<file path="src/rtl/ad9833_driver.sv">
// ad9833_driver: serial master for the AD9833 DDS.
//   When a transfer is requested, it latches one control word and a 28-bit FREQ0
//   tuning word. It then shifts three 16-bit words to the chip, MSB first:
//   the control word, FREQ0[13:0] and FREQ0[27:14].
// Ports:
//   clk, rst_n        system clock, asynchronous active-low reset
//   go                level request, sampled only while idle
//   control, freq     control word and FREQ0 tuning word
//   good_to_reset_go  1-cycle pulse when the request is accepted
//   send_complete     1-cycle pulse after all three words are sent
//   fsync, sclk       AD9833 frame sync and serial clock (both idle high)
//   sdata             AD9833 serial data (idle low)
// All outputs are registered. The comb block computes the next output levels,
// and the output flops load them on the same edge as the state register.
module ad9833_driver #(
    parameter int SCLK_HALF = 2
) (
    input  logic        clk,
    input  logic        rst_n,
    input  logic        go,
    input  logic [15:0] control,
    input  logic [27:0] freq,
    output logic        good_to_reset_go,
    output logic        send_complete,
    output logic        fsync,
    output logic        sclk,
    output logic        sdata
);
    localparam int CW = $clog2(2 * SCLK_HALF);
    localparam logic [CW-1:0] HALF_END = CW'(SCLK_HALF - 1);
    localparam logic [CW-1:0] GAP_END  = CW'(2 * SCLK_HALF - 1);

    // S_DONE is the idle-level cycle that ends the last gap. S_CMPLT carries the
    // send_complete pulse. go is ignored in both states, so the earliest next
    // FSYNC fall is two cycles after the pulse.
    typedef enum logic [2:0] {S_IDLE, S_SHIFT, S_GAP, S_DONE, S_CMPLT} state_t;

    state_t            state, state_n;
    logic [1:0]        word, word_n;
    logic [3:0]        bitn, bit_n;
    logic              low, low_n;     // 0: SCLK high phase, 1: SCLK low phase
    logic [CW-1:0]     cnt, cnt_n;
    logic [2:0][15:0]  wd, wd_n;
    logic              fsync_n, sclk_n, sdata_n, good_n, done_n;

    always_ff @(posedge clk or negedge rst_n) begin
        if (!rst_n) begin
            state            <= S_IDLE;
            word             <= '0;
            bitn             <= '0;
            low              <= 1'b0;
            cnt              <= '0;
            wd               <= '0;
            fsync            <= 1'b1;
            sclk             <= 1'b1;
            sdata            <= 1'b0;
            good_to_reset_go <= 1'b0;
            send_complete    <= 1'b0;
        end else begin
            state            <= state_n;
            word             <= word_n;
            bitn             <= bit_n;
            low              <= low_n;
            cnt              <= cnt_n;
            wd               <= wd_n;
            fsync            <= fsync_n;
            sclk             <= sclk_n;
            sdata            <= sdata_n;
            good_to_reset_go <= good_n;
            send_complete    <= done_n;
        end
    end

    always_comb begin
        state_n = state;
        word_n  = word;
        bit_n   = bitn;
        low_n   = low;
        cnt_n   = cnt;
        wd_n    = wd;
        fsync_n = fsync;
        sclk_n  = sclk;
        sdata_n = sdata;
        good_n  = 1'b0;
        done_n  = 1'b0;
        case (state)
            S_IDLE: begin
                fsync_n = 1'b1;
                sclk_n  = 1'b1;
                sdata_n = 1'b0;
                if (go) begin
                    wd_n[0] = control;
                    wd_n[1] = {2'b01, freq[13:0]};
                    wd_n[2] = {2'b01, freq[27:14]};
                    state_n = S_SHIFT;
                    word_n  = 2'd0;
                    bit_n   = 4'd15;
                    low_n   = 1'b0;
                    cnt_n   = '0;
                    fsync_n = 1'b0;
                    sdata_n = control[15];
                    good_n  = 1'b1;
                end
            end
            S_SHIFT: begin
                if (cnt != HALF_END) begin
                    cnt_n = cnt + CW'(1);
                end else begin
                    cnt_n = '0;
                    if (!low) begin
                        // Falling edge: the chip samples here, and sdata stays put.
                        low_n  = 1'b1;
                        sclk_n = 1'b0;
                    end else if (bitn != 4'd0) begin
                        low_n   = 1'b0;
                        bit_n   = bitn - 4'd1;
                        sclk_n  = 1'b1;
                        sdata_n = wd[word][bitn - 4'd1];
                    end else begin
                        // SCLK returns high on the same edge that FSYNC rises.
                        state_n = S_GAP;
                        low_n   = 1'b0;
                        fsync_n = 1'b1;
                        sclk_n  = 1'b1;
                        sdata_n = 1'b0;
                    end
                end
            end
            S_GAP: begin
                if (cnt != GAP_END) begin
                    cnt_n = cnt + CW'(1);
                end else begin
                    cnt_n = '0;
                    if (word == 2'd2) begin
                        state_n = S_DONE;
                    end else begin
                        state_n = S_SHIFT;
                        word_n  = word + 2'd1;
                        bit_n   = 4'd15;
                        fsync_n = 1'b0;
                        sclk_n  = 1'b1;
                        sdata_n = wd[word + 2'd1][15];
                    end
                end
            end
            S_DONE: begin
                state_n = S_CMPLT;
                done_n  = 1'b1;
            end
            S_CMPLT: state_n = S_IDLE;
            default: state_n = S_IDLE;
        endcase
    end
endmodule

</file>
<file path="config.mk">
export PLATFORM = ihp-sg13g2
export DESIGN_NAME = ad9833_driver
export DESIGN_NICKNAME = d
export VERILOG_FILES = /design/src/rtl/ad9833_driver.sv
export SDC_FILE = /design/constraint.sdc
export NUM_CORES = 1
export LEC_CHECK = 0
export BUFFER_PORTS_ARGS = -buffer_cell sg13g2_buf_4
export CORE_MARGIN = 20
export CORE_UTILIZATION = 55
export DETAILED_ROUTE_END_ITERATION = 8
export PLACE_DENSITY = 0.79
export SLEW_MARGIN = 10
export SYNTH_ARGS = -nofsm -noshare
export SYNTH_HDL_FRONTEND = slang
export SYNTH_SLANG_ARGS = --single-unit
</file>
<file path="constraint.sdc">
create_clock -name clk -period 1.8 [get_ports clk]
set_clock_uncertainty 0.2 [all_clocks]
set_input_delay 0.09 -clock clk [delete_from_list [all_inputs] [get_ports clk]]
set_output_delay 0.09 -clock clk [all_outputs]
set_load 0.01 [all_outputs]
</file>
* Yosys cells after proc, flatten, opt, wreduce, memory -nomap -nowiden *
Index checks and enable logic that the tools add are counted.

word-level totals
  bits in registers = 63
  bits of input ports = 47
  logic and storage cells = 99

operators by class
  add/subtract/negate cells = 3
  $lt $le $gt $ge = 3
  eq/ne operators = 13
  muxes and demuxes = 53
  reductions and logical operators = 14

operators by type and width
  operator             number
  $bmux 16 s2          2
  $mux 16              2
  $mux 4               6
  $mux 1               23
  $ne 2x2->1 const B   8
  $mux 3               5
  $mux 2               6
  $pmux 3 s4           1
  $pmux 4 s3           1
  $reduce_and 5->1     2
  $pmux 1 s3           3
  $reduce_and 4->1     2
  $reduce_and 7->1     1
  $eq 3x2->1 const B   2
  $lt 2x3->1 const B   2
  $pmux 2 s3           1
  $reduce_and 6->1     1
  $lt 4x5->1 const B   1
  $add 2x1->2 const B  2
  $bmux 1 s4           1
  $pmux 2 s2           1
  $reduce_and 2->1     2
  $reduce_bool 2->1    2
  $reduce_bool 4->1    1
  8 further kinds      8

* Logic depth before layout (Yosys ltp) *
Gate-level depths: netlist (run 1).

  depth in word-level cells = 8
  depth in mapped cells = 8
  mapped depth without buffers = 6

* Worst setup path after synthesis (run 1) *
No wires, ideal clock.

  path type = reg2reg
  from = register state[1]
  to = register bitn[3]
  arrival = 1.077 ns
  slack = 0.404 ns
  stages on the path, launching flop included = 8
  buffers on the path = 1
  path through = dfrbpq_1 -> buf_8 -> nor2b_1 -> a221oi_1 -> and3_2 -> o21ai_1 -> nand2b_1 -> a21o_1

on the way
  word-level cells in the longest chain between the ends = 3
  elaborated cells between the ends (all ways) = 12
  classes of those cells = 8 x eq/ne; 1 x mux; 3 x reduce/logical

RTL lines
  what                                                                     RTL line  text
  start: declaration                                                       38        state_t state, state_n;
  start signal: assignment                                                 60        state <= state_n;
  $eq 3x1->1, or another cell as far along                                 86        case (state)
  $ne 2x2->1 (no source line) / $reduce_bool 3->1 (equally long branches)  n/a
  $reduce_and 7->1 (no source line)                                        n/a
  end signal: assignment                                                   62        bitn <= bit_n;
  end: declaration                                                         40        logic [3:0] bitn, bit_n;

Several ways; a longest one is shown, not always the timed one.
A chain may end at the register's enable or synchronous reset.

* Final worst setup path (run 1) *
  from = register word[0]
  to = register sdata

on the way
  word-level cells in the longest chain between the ends = 8
  elaborated cells between the ends (all ways) = 16
  classes of those cells = 1 x add/sub; 2 x eq/ne; 12 x mux; 1 x reduce/logical

RTL lines
  what                           RTL line  text
  start: declaration             39        logic [1:0] word, word_n;
  start signal: assignment       61        word <= word_n;
  $bmux 16 s2                    118       sdata_n = wd[word][bitn - 4'd1];
  $mux 16 (not written as such)  118
  $bmux 1 s4                     118
  $mux 1 (not written as such)   118
  $mux 1                         114       end else if (bitn != 4'd0) begin
  $mux 1                         110       if (!low) begin
  $mux 1                         106       if (cnt != HALF_END) begin
  $pmux 1 s3                     86
  end signal: assignment         68        sdata <= sdata_n;
  end: declaration               27        output logic sdata

Several ways; a longest one is shown, not always the timed one. The select of a mux whose other input is x is not followed.

==> metrics.txt, run 1 <==
# TYPE chip_impl_metric gauge
chip_impl_metric{name="fmax",unit="GHz"} 0.620
chip_impl_metric{name="initialDrtViolationCount",unit=""} 187
chip_impl_info{name="worst_path_max_delay_cell",value="dfrbpq_1"} 1
chip_impl_info{name="path_cells",value="nor2b_2, buf_1, a221oi_1, a21oi_1, a221oi_1, nor4_1, a21o_1"} 1
chip_impl_metric{name="worst_setup_hold_path_clk_slew",unit="ns"} 0.03
chip_impl_metric{name="register_bit_total_from_synthesis",unit=""} 62
chip_impl_info{name="crit-reg2reg-capture",value="sdata"} 1
chip_impl_info{name="cp-end-kind",value="flip-flop"} 1
chip_impl_info{name="cts_tree",value="built"} 1
chip_impl_metric{name="syn_nets",unit=""} 338
chip_impl_metric{name="worstPathBufferInverterCount",unit=""} 1
chip_impl_info{name="synth_top_cells_by_area",value="dfrbpq_1 (53%), mux2_1 (19%), o21ai_1 (3.4%), a21oi_1 (3.2%), a221oi_1 (2.6%)"} 1
chip_impl_info{name="category_of_the_worst_setup_path_launch_point",value="flip-flop"} 1
chip_impl_metric{name="fin_area",unit="sq mm"} 0.00766
chip_impl_metric{name="fin_nets",unit=""} 472
chip_impl_metric{name="placeableCoreArea",unit="sq mm"} 0.00995
chip_impl_metric{name="number_of_global_route_vias_before_repair",unit=""} 2755
chip_impl_info{name="synth.most_common_cell",value="dfrbpq_1"} 1
chip_impl_metric{name="synthesis.area",unit="sq mm"} 0.00568
chip_impl_metric{name="place.port_buffers",unit=""} 51
chip_impl_metric{name="diodes",unit=""} 0
chip_impl_metric{name="final.setup.tns",unit="ns"} 0
chip_impl_metric{name="detail_route.wl_per_cell",unit="um"} 27.5
chip_impl_metric{name="p_leak",unit="nW"} 220
chip_impl_metric{name="max_cap_viol_count",unit=""} 0
chip_impl_metric{name="num_io_pins",unit=""} 52
chip_impl_metric{name="worst_slew_pin_slew",unit="ns"} 0.302
chip_impl_metric{name="ctsLongestPathBuffers",unit=""} 2
chip_impl_metric{name="level_count_of_the_clock_h_tree",unit=""} 4
chip_impl_metric{name="timing.reg2reg.worst_path_depth",unit=""} 7
chip_impl_metric{name="n_tap_cell",unit=""} 0
chip_impl_metric{name="powerDensity",unit="mW/mm^2"} 766
chip_impl_info{name="critPathCapture",value="sdata"} 1
chip_impl_info{name="cts_root_buffer",value="buf_4"} 1
chip_impl_metric{name="ctsHoldBuffers",unit=""} 46
chip_impl_metric{name="first_pass_grt_wire_length",unit="um"} 18300
chip_impl_metric{name="start_util",unit="%"} 57.1
chip_impl_metric{name="timing_hold_violations_final",unit=""} 0
chip_impl_metric{name="finalNonFillerCells",unit=""} 425
chip_impl_metric{name="overflow",unit=""} 0
chip_impl_metric{name="power.total",unit="mW"} 5.87
chip_impl_metric{name="wirelength",unit="um"} 11700
chip_impl_metric{name="pre_cts_slack",unit="ns"} 0.226
chip_impl_info{name="violations",value="max-fanout violations"} 1
chip_impl_info{name="outcome",value="complete, but fails checks"} 1
chip_impl_metric{name="synthDominantCellAreaShare",unit="%"} 53.5
chip_impl_metric{name="cts.repair_timing.setup_buffer_count",unit=""} 0
chip_impl_metric{name="core.rowCount",unit=""} 26
chip_impl_metric{name="synth-warning-count",unit=""} 1
chip_impl_metric{name="critical_path_peak_fanout",unit=""} 8
chip_impl_metric{name="max_fanout_violation_count",unit=""} 1
chip_impl_metric{name="dp_hpwl",unit="um"} 8280
chip_impl_metric{name="critical_path_arrival",unit="ns"} 1.63
chip_impl_metric{name="time_the_worst_path_needs_with_i_o_delays_and_setup",unit="ns"} 1.61
chip_impl_info{name="synth_top_area_cell",value="dfrbpq_1"} 1
chip_impl_metric{name="syn2layout_area_growth",unit="%"} 34.9
chip_impl_metric{name="vias",unit=""} 2630
chip_impl_metric{name="layout_cell_share_with_drive_strength_beyond_1",unit="%"} 17.2
chip_impl_metric{name="cp.required",unit="ns"} 1.82
chip_impl_info{name="netlist_top_cells_count",value="dfrbpq_1 (62), mux2_1 (60), o21ai_1 (21)"} 1
chip_impl_metric{name="cp_slowest_stage_delay",unit="ns"} 0.30
chip_impl_info{name="cp_common_cell",value="a221oi_1"} 1
chip_impl_info{name="synth_flop_cell",value="dfrbpq_1"} 1
chip_impl_metric{name="place_congestion",unit=""} 0.522
chip_impl_metric{name="gate_count_post_synth",unit=""} 291
chip_impl_metric{name="numCtsBuffers",unit=""} 17
chip_impl_info{name="timing.hold.worst.class",value="reg2reg"} 1
chip_impl_metric{name="post-route-drc-count",unit=""} 0
chip_impl_info{name="rsz0062_at_grt",value="false"} 1
chip_impl_info{name="critical_path.reg2reg.startpoint",value="word[0]"} 1
chip_impl_metric{name="tritoncts_num_sinks",unit=""} 62
chip_impl_metric{name="antenna_found_initial",unit=""} 0
chip_impl_metric{name="drv_slew",unit=""} 0
chip_impl_metric{name="cts_resized",unit=""} 0
chip_impl_info{name="worstSetupPathType",value="reg2reg"} 1
chip_impl_metric{name="dpl.cell_count",unit=""} 360
chip_impl_info{name="cpLargestDelayFamily",value="compound AO/OA/AOI/OAI gates"} 1
chip_impl_metric{name="final_core_util",unit="%"} 77.0
chip_impl_metric{name="synth-seq-area-share",unit="%"} 53.5
chip_impl_metric{name="reg2reg_slack",unit="ns"} 0.19
chip_impl_metric{name="min_period_over_period",unit="%"} 89.7
chip_impl_metric{name="drt_pre_antenna_iters",unit=""} 5
chip_impl_metric{name="die_width",unit="um"} 142
chip_impl_metric{name="grt_max_degree",unit=""} 17
chip_impl_metric{name="die_h",unit="um"} 142
chip_impl_metric{name="post_synth_num_cell_types",unit=""} 28
chip_impl_metric{name="setup_slack",unit="ns"} 0.186
chip_impl_metric{name="slew-limit-headroom",unit="%"} 87.9
chip_impl_metric{name="whs",unit="ns"} 0.112
chip_impl_metric{name="worst-path-stages",unit=""} 7
chip_impl_metric{name="globalRouteTotalUtil",unit="%"} 8.40
chip_impl_metric{name="placed_cell_area",unit="sq mm"} 0.00651
chip_impl_metric{name="detail_route.vias_per_cell",unit=""} 6.19
chip_impl_info{name="worstSetupStartpoint",value="word[0]"} 1
chip_impl_metric{name="clock_latency",unit="ns"} 0.33
chip_impl_metric{name="post_synth.cell_area_avg",unit="sq um"} 19.5
chip_impl_metric{name="filler_cell_count",unit=""} 367
chip_impl_metric{name="area_of_the_die",unit="sq mm"} 0.0201
chip_impl_metric{name="ant_nets",unit=""} 0
chip_impl_metric{name="vdd_ir_drop_max",unit="mV"} 8.93
chip_impl_metric{name="setup_viol",unit=""} 0
per-layer routing:
metal | up-vias | GRT usage [%] | wire length [um]
Metal1 | 1359 | - | -
Metal2 | 1200 | 22.9 | 6540
Metal3 | 71 | 12.1 | 4750
Metal4 | 0 | 0 | 389
Metal5 | - | 0 | 0
worst register-to-register path, stage delays in order, from the launching register on:
cell      delay [ns]
dfrbpq_1        0.30
nor2b_2         0.09
buf_1           0.16
a221oi_1        0.23
a21oi_1         0.10
a221oi_1        0.22
nor4_1          0.09
a21o_1          0.11
area by class of cell:
type	instances	area [sq um]	share of cell area, %
multi-input combinational	194	2370	31.0
sequential	62	3040	39.6
clock inverter	2	10.9	0.142
timing repair buffer	135	1770	23.1
clock buffer	17	392	5.11
inverter	15	81.6	1.07
cell usage in the layout, fill, tap and decap left out, types with 2 or more instances in the layout:
master and n:
nand3_1 2, buf_1 37, nand2b_1 11, nor2_1 19, inv_1 17, buf_4 52, mux2_1 60, nor3_1 6
a221oi_1 10, nor4_1 4, a21oi_1 20, a22oi_1 9, o21ai_1 21, nor2b_1 5, and2_1 3, dfrbpq_1 62
buf_8 16, nand2_1 8, dlygate4sd3_1 46, a21o_1 4, or2_1 5
power by group:
group          total [mW]  internal, mW  switching (mW)
registers            3.06          2.75           0.317
clock network        1.04         0.671           0.373
logic                1.77         0.972           0.793
total                5.87          4.39            1.48
cells by family (layout without fill, tap and decap cells):
family	count (synthesis)	in the layout	share of synthesized area [%]
and+or+nand+nor	70	70	10.9
muxes	60	60	19.2
buffers and inverters	35	169	4.79
DFF	62	62	53.5
AOI/OAI and AO/OA	64	64	11.7
sequential cells by signal, summed over array words and instances (netlist names):
| name | flops |
|---|---|
| good_to_reset_go | 1 |
| sclk | 1 |
| low | 1 |
| state | 3 |
| send_complete | 1 |
| cnt | 2 |
| word | 2 |
| fsync | 1 |
| bitn | 4 |
| wd | 45 |
| sdata | 1 |
worst min path at each step:
| stage | start | endpoint | slack [ns] | cells past startpoint |
|---|---|---|---|---|
| after floorplan | rst_n | bitn[0] | -0.01 | 0 |
| after global placement | control[9] | wd[9] | 0.08 | 2 |
| after detailed placement | freq[1] | wd[17] | 0.08 | 2 |
| after CTS | freq[16] | wd[34] | 0.11 | 3 |
| after global routing | freq[3] | wd[19] | 0.1 | 3 |
| final | fsync | fsync | 0.11 | 1 |
(Power assumes the default switching activity.)
==> inputs of run 2 (changes only) <==
- CORE_MARGIN: 20 -> unset
- PLACE_DENSITY: 0.79 -> 0.9
- clock period: 1.8 -> 2.1 ns (I/O delays scaled with it)
==> run 2 against run 1 <==
- the flow still finishes with violations (max-fanout violations)
- critical endpoint unchanged
- fmax fell by 10%
- final area down 0.28%
- largest power group unchanged
- sequential power down 14%
- critical path type unchanged
- final cell count fell by 0.94%
- clock-buffer cell count did not move
==> metrics.txt, run 2 (same netlist as run 1, synthesis figures left out) <==
# TYPE chip_impl_metric gauge
chip_impl_info{name="outcome",value="complete, but fails checks"} 1
chip_impl_info{name="violations",value="max-fanout violations"} 1
chip_impl_metric{name="number_of_global_route_vias_before_repair",unit=""} 2828
chip_impl_metric{name="vias",unit=""} 2757
chip_impl_metric{name="clock_latency",unit="ns"} 0.34
chip_impl_info{name="critical_path.reg2reg.startpoint",value="word[1]"} 1
chip_impl_info{name="max_flop_register",value="wd"} 1
chip_impl_metric{name="syn2layout_area_growth",unit="%"} 34.5
chip_impl_metric{name="first_pass_grt_wire_length",unit="um"} 20100
chip_impl_info{name="cts_tree",value="built"} 1
chip_impl_metric{name="timing.reg2reg.worst_path_depth",unit=""} 8
chip_impl_info{name="worstSetupPathType",value="reg2reg"} 1
chip_impl_metric{name="vdd_ir_drop_max",unit="mV"} 7.99
chip_impl_metric{name="power.total",unit="mW"} 5.12
chip_impl_info{name="largest_registers_ranked_by_flip_flop_count",value="wd x45, bitn x4, state x3"} 1
chip_impl_metric{name="critical_path_arrival",unit="ns"} 1.81
chip_impl_metric{name="fmax",unit="GHz"} 0.555
chip_impl_metric{name="die_width",unit="um"} 137
chip_impl_metric{name="setup_viol",unit=""} 0
chip_impl_info{name="cp-end-kind",value="flip-flop"} 1
chip_impl_metric{name="antenna_found_initial",unit=""} 0
chip_impl_info{name="mostFrequentLayoutCell",value="dfrbpq_1"} 1
chip_impl_info{name="cts_root_buffer",value="buf_4"} 1
chip_impl_metric{name="place.port_buffers",unit=""} 51
chip_impl_metric{name="globalRouteTotalUtil",unit="%"} 10.2
chip_impl_metric{name="drv_slew",unit=""} 0
chip_impl_info{name="layer_with_the_highest_usage",value="Metal2"} 1
chip_impl_metric{name="critical_path_peak_fanout",unit=""} 7
chip_impl_metric{name="final.setup.tns",unit="ns"} 0
chip_impl_metric{name="routed-wl-metal3",unit="um"} 4590
chip_impl_metric{name="num_io_pins",unit=""} 52
chip_impl_metric{name="final_core_util",unit="%"} 76.8
chip_impl_metric{name="fin_nets",unit=""} 468
chip_impl_metric{name="grt_max_degree",unit=""} 17
chip_impl_metric{name="reg2reg_slack",unit="ns"} 0.30
chip_impl_metric{name="start_util",unit="%"} 57.1
chip_impl_metric{name="place_congestion",unit=""} 0.493
chip_impl_metric{name="area_of_the_die",unit="sq mm"} 0.0187
chip_impl_metric{name="finalNonFillerCells",unit=""} 421
chip_impl_metric{name="timing_hold_violations_final",unit=""} 0
chip_impl_metric{name="worst_setup_hold_path_clk_slew",unit="ns"} 0.03
chip_impl_info{name="timing.hold.worst.class",value="reg2reg"} 1
chip_impl_metric{name="metal4WireLength",unit="um"} 1650
chip_impl_metric{name="wirelength",unit="um"} 13100
chip_impl_info{name="most-common-layout-cells",value="dfrbpq_1 (62), mux2_1 (60), buf_4 (53)"} 1
chip_impl_metric{name="layout_cell_share_with_drive_strength_beyond_1",unit="%"} 17.6
chip_impl_metric{name="max_fanout_violation_count",unit=""} 1
chip_impl_metric{name="p_leak",unit="nW"} 222
chip_impl_metric{name="cp.required",unit="ns"} 2.11
chip_impl_metric{name="min_period_over_period",unit="%"} 85.7
chip_impl_metric{name="pre_cts_slack",unit="ns"} 0.399
chip_impl_metric{name="slew-limit-headroom",unit="%"} 86.9
chip_impl_metric{name="post-route-drc-count",unit=""} 0
chip_impl_metric{name="detail_route.wl_per_cell",unit="um"} 31.1
chip_impl_metric{name="gr-usage-metal3",unit="%"} 12.5
chip_impl_metric{name="ctsLongestPathBuffers",unit=""} 2
chip_impl_info{name="crit-reg2reg-capture",value="sdata"} 1
chip_impl_metric{name="die_h",unit="um"} 137
chip_impl_metric{name="dpl.cell_count",unit=""} 356
chip_impl_metric{name="ctsHoldBuffers",unit=""} 46
chip_impl_info{name="rsz0062_at_grt",value="false"} 1
chip_impl_metric{name="time_the_worst_path_needs_with_i_o_delays_and_setup",unit="ns"} 1.80
chip_impl_metric{name="global_route.usage.metal4",unit="%"} 2.33
chip_impl_metric{name="initialDrtViolationCount",unit=""} 249
chip_impl_metric{name="n_tap_cell",unit=""} 0
chip_impl_metric{name="worst_slew_pin_slew",unit="ns"} 0.329
chip_impl_metric{name="cts_resized",unit=""} 0
chip_impl_metric{name="tritoncts_num_sinks",unit=""} 62
chip_impl_metric{name="placeableCoreArea",unit="sq mm"} 0.00995
chip_impl_metric{name="grt_use_metal2",unit="%"} 28.1
chip_impl_metric{name="ant_nets",unit=""} 0
chip_impl_metric{name="overflow",unit=""} 0
chip_impl_metric{name="drt_pre_antenna_iters",unit=""} 4
chip_impl_metric{name="wl_metal2",unit="um"} 6830
chip_impl_metric{name="setup_slack",unit="ns"} 0.300
chip_impl_metric{name="core.rowCount",unit=""} 26
chip_impl_metric{name="max_cap_viol_count",unit=""} 0
chip_impl_metric{name="largest_register_ffs",unit=""} 45
chip_impl_metric{name="diodes",unit=""} 0
chip_impl_metric{name="numCtsBuffers",unit=""} 17
chip_impl_info{name="hold_path_end",value="wd[46]"} 1
chip_impl_info{name="holdCritStartpoint",value="wd[46]"} 1
chip_impl_metric{name="cts.repair_timing.setup_buffer_count",unit=""} 0
chip_impl_metric{name="detail_route.vias_per_cell",unit=""} 6.55
chip_impl_metric{name="powerDensity",unit="mW/mm^2"} 670
chip_impl_metric{name="worst_hold_path.num_cells",unit=""} 1
chip_impl_metric{name="dp_hpwl",unit="um"} 8160
chip_impl_metric{name="level_count_of_the_clock_h_tree",unit=""} 4
chip_impl_info{name="category_of_the_worst_setup_path_launch_point",value="flip-flop"} 1
[run 2: cell count changes in the layout (fill, tap and decap cells not counted)]
cell,change
buf_1,-5
buf_4,+1
[run 2: area by class of cell]
class,count,area (sq um)
repair buffers,131,1750
flip-flops and latches,62,3040
clock inverters,2,10.9
fillers,363,2310
inverters,15,81.6
multi-input cells,194,2370
clock buffers,17,392
[run 2: metal layers]
layer / vias up / share of wire [%]
Metal1: 1346 / -
Metal2: 1227 / 52
Metal3: 180 / 35
Metal4: 4 / 13
Metal5: - / 0.22
[run 2: worst max path at each step]
stage          cells after the start  slack [ns]  endpoint     start
6_report                           8        0.30     sdata   word[1]
5_1_grt                            8        0.21     sdata   word[1]
4_1_cts                            8        0.37     sdata   word[1]
3_5_place_dp                       8        0.40     sdata   word[1]
3_3_place_gp                       8        0.45     sdata   word[1]
2_1_floorplan                      7        0.70   bitn[3]  state[1]
[run 2: stage by stage]
stage | area (sq um) | hold slack, ns
after detailed placement | 6490 | 0.0997
after global routing | 7640 | 0.119
final | 7640 | 0.110
after CTS | 7640 | 0.111
after floorplan | 5680 | 0.00201
after global placement | 6490 | 0.0951
[run 2: where the power goes]
group          internal [mW]  switching [mW]
registers               2.35           0.283
clock network          0.576           0.354
logic                  0.828           0.725
total                   3.76            1.36
[run 2: worst max-delay path, stage by stage (launching register included)]
cell and delay (ns):
dfrbpq_1 0.20, buf_1 0.17, nor2b_2 0.20, buf_1 0.20
a221oi_1 0.15, a21oi_1 0.12, a221oi_1 0.13, nor4_1 0.18
a21o_1 0.14
==> inputs of run 3 (changes only) <==
- PLACE_DENSITY: 0.9 -> unset
- PLACE_DENSITY_LB_ADDON: unset -> 0.08
==> run 3 against run 2 <==
- the run still ends with max-fanout violations unresolved
- utilization up 0.091 points
- worst setup slack better by 0.11 ns
- first-iteration DRC count down 39%
- via count down 6.6%
- power down 2.4%
- non-clock buffer count up 1
- largest power group unchanged
==> metrics.txt, run 3 (same netlist as run 1, synthesis figures left out) <==
# TYPE chip_impl_metric gauge
chip_impl_metric{name="numCtsBuffers",unit=""} 17
chip_impl_metric{name="layout_cell_share_with_drive_strength_beyond_1",unit="%"} 17.8
chip_impl_metric{name="clock_latency",unit="ns"} 0.34
chip_impl_metric{name="slew-limit-headroom",unit="%"} 87.2
chip_impl_info{name="rsz0062_at_grt",value="false"} 1
chip_impl_metric{name="setup_slack",unit="ns"} 0.412
chip_impl_metric{name="core.rowCount",unit=""} 26
chip_impl_metric{name="post-route-drc-count",unit=""} 0
chip_impl_metric{name="grt_max_degree",unit=""} 17
chip_impl_metric{name="pre_cts_slack",unit="ns"} 0.420
chip_impl_metric{name="level_count_of_the_clock_h_tree",unit=""} 4
chip_impl_info{name="most-common-layout-cells",value="dfrbpq_1 (62), mux2_1 (60), buf_4 (53)"} 1
chip_impl_info{name="max_flop_register",value="wd"} 1
chip_impl_info{name="timing.hold.worst.class",value="reg2reg"} 1
chip_impl_metric{name="time_the_worst_path_needs_with_i_o_delays_and_setup",unit="ns"} 1.69
chip_impl_metric{name="global_route.usage.metal4",unit="%"} 0.127
chip_impl_metric{name="num_io_pins",unit=""} 52
chip_impl_info{name="layer_with_the_highest_usage",value="Metal2"} 1
chip_impl_info{name="category_of_the_worst_setup_path_launch_point",value="flip-flop"} 1
chip_impl_metric{name="ant_nets",unit=""} 0
chip_impl_metric{name="grt_use_metal2",unit="%"} 23.3
chip_impl_metric{name="critical_path_arrival",unit="ns"} 1.70
chip_impl_info{name="cp-end-kind",value="flip-flop"} 1
chip_impl_metric{name="fmax",unit="GHz"} 0.592
chip_impl_metric{name="place.port_buffers",unit=""} 51
chip_impl_metric{name="first_pass_grt_wire_length",unit="um"} 17600
chip_impl_metric{name="tritoncts_num_sinks",unit=""} 62
chip_impl_metric{name="antenna_found_initial",unit=""} 0
chip_impl_metric{name="wirelength",unit="um"} 11200
chip_impl_metric{name="worst_setup_hold_path_clk_slew",unit="ns"} 0.03
chip_impl_metric{name="place_congestion",unit=""} 0.500
chip_impl_metric{name="gr-usage-metal3",unit="%"} 13.0
chip_impl_metric{name="max_fanout_violation_count",unit=""} 1
chip_impl_metric{name="cts.repair_timing.setup_buffer_count",unit=""} 0
chip_impl_metric{name="timing_hold_violations_final",unit=""} 0
chip_impl_metric{name="syn2layout_area_growth",unit="%"} 34.6
chip_impl_metric{name="overflow",unit=""} 0
chip_impl_metric{name="cp.required",unit="ns"} 2.11
chip_impl_metric{name="critical_path_peak_fanout",unit=""} 8
chip_impl_metric{name="min_period_over_period",unit="%"} 80.4
chip_impl_metric{name="p_leak",unit="nW"} 218
chip_impl_metric{name="die_width",unit="um"} 137
chip_impl_metric{name="filler_cell_count",unit=""} 387
chip_impl_metric{name="fin_nets",unit=""} 469
chip_impl_metric{name="number_of_global_route_vias_before_repair",unit=""} 2732
chip_impl_metric{name="diodes",unit=""} 0
chip_impl_metric{name="max_cap_viol_count",unit=""} 0
chip_impl_info{name="cts_root_buffer",value="buf_4"} 1
chip_impl_metric{name="ctsLongestPathBuffers",unit=""} 2
chip_impl_metric{name="n_tap_cell",unit=""} 0
chip_impl_metric{name="setup_viol",unit=""} 0
chip_impl_metric{name="vias",unit=""} 2574
chip_impl_metric{name="drt_pre_antenna_iters",unit=""} 4
chip_impl_metric{name="worst_slew_pin_slew",unit="ns"} 0.320
chip_impl_metric{name="die_h",unit="um"} 137
chip_impl_metric{name="vdd_ir_drop_max",unit="mV"} 8.64
chip_impl_metric{name="detail_route.wl_per_cell",unit="um"} 26.5
chip_impl_metric{name="powerDensity",unit="mW/mm^2"} 653
chip_impl_metric{name="cts_resized",unit=""} 0
chip_impl_metric{name="globalRouteTotalUtil",unit="%"} 8.80
chip_impl_metric{name="initialDrtViolationCount",unit=""} 151
chip_impl_metric{name="start_util",unit="%"} 57.1
chip_impl_metric{name="detail_route.vias_per_cell",unit=""} 6.10
chip_impl_metric{name="drv_slew",unit=""} 0
chip_impl_metric{name="largest_register_ffs",unit=""} 45
chip_impl_info{name="cts_tree",value="built"} 1
chip_impl_metric{name="dp_hpwl",unit="um"} 7850
chip_impl_metric{name="final.setup.tns",unit="ns"} 0
chip_impl_metric{name="placeableCoreArea",unit="sq mm"} 0.00995
chip_impl_metric{name="area_of_the_die",unit="sq mm"} 0.0187
chip_impl_info{name="worstSetupPathType",value="reg2reg"} 1
chip_impl_info{name="mostFrequentLayoutCell",value="dfrbpq_1"} 1
chip_impl_info{name="largest_registers_ranked_by_flip_flop_count",value="wd x45, bitn x4, state x3"} 1
chip_impl_info{name="outcome",value="complete, but fails checks"} 1
chip_impl_info{name="violations",value="max-fanout violations"} 1
[run 3: cell types whose count changed in the layout (fill, tap and decap cells not counted), sizes merged]
cell  delta
buf      +1
[run 3: stage by stage]
stage                     std cells  total power [mW]  util (%)  hold slack, ns  area [sq um]
after detailed placement        357              4.03      65.3          0.0897          6500
after global routing            422              5.26      76.9           0.111          7650
after global placement          357              3.99      65.3          0.0866          6500
after CTS                       422              4.99      76.9           0.111          7650
after floorplan                 291              3.65         -         0.00201          5680
final                           422              5.00      76.9           0.112          7650
[run 3: metal layers]
layer   routed length (um)  vias up
Metal2                5990     1153
Metal3                4720       69
Metal1                   -     1350
Metal5                  35        -
Metal4                 439        2
[run 3: worst max-delay path, cell delays in order (launching register included)]
cell	delay, ns
dfrbpq_1	0.31
buf_1	0.27
mux2_1	0.22
a22oi_1	0.10
o21ai_1	0.09
a221oi_1	0.18
nor4_1	0.09
a21o_1	0.11
[run 3: timing repair]
action,4_1_cts,5_1_grt
endpoints found under the hold margin,66,0
endpoints found under the setup margin,0,0
hold buffers,46,0
[run 3: cell type report]
| cell class | instances | area, sq um | area share [%] |
|---|---|---|---|
| flip-flops and latches | 62 | 3040 | 39.7 |
| multi-input cells | 194 | 2370 | 31.0 |
| repair buffers | 132 | 1760 | 23.0 |
| clock buffers | 17 | 392 | 5.12 |
| inverters | 15 | 81.6 | 1.07 |
| clock inverters | 2 | 10.9 | 0.142 |
[run 3: report_power, final]
part           switching, mW  internal [mW]  total (mW)
logic                  0.667          0.829        1.50
registers              0.248           2.35        2.60
clock network          0.321          0.576       0.897
total                   1.24           3.76        5.00
[run 3: final timing paths]
check,slack [ns],depth (start not counted),start,end
worst max-delay path,0.41,7,word[0],sdata
worst min-delay path,0.11,2,state[0],sclk
worst max register to register,0.41,7,word[0],sdata
worst min register to register,0.11,2,state[0],sclk
max in group asynchronous,0.94,5,rst_n,wd[39]
min in group asynchronous,0.15,2,rst_n,send_complete
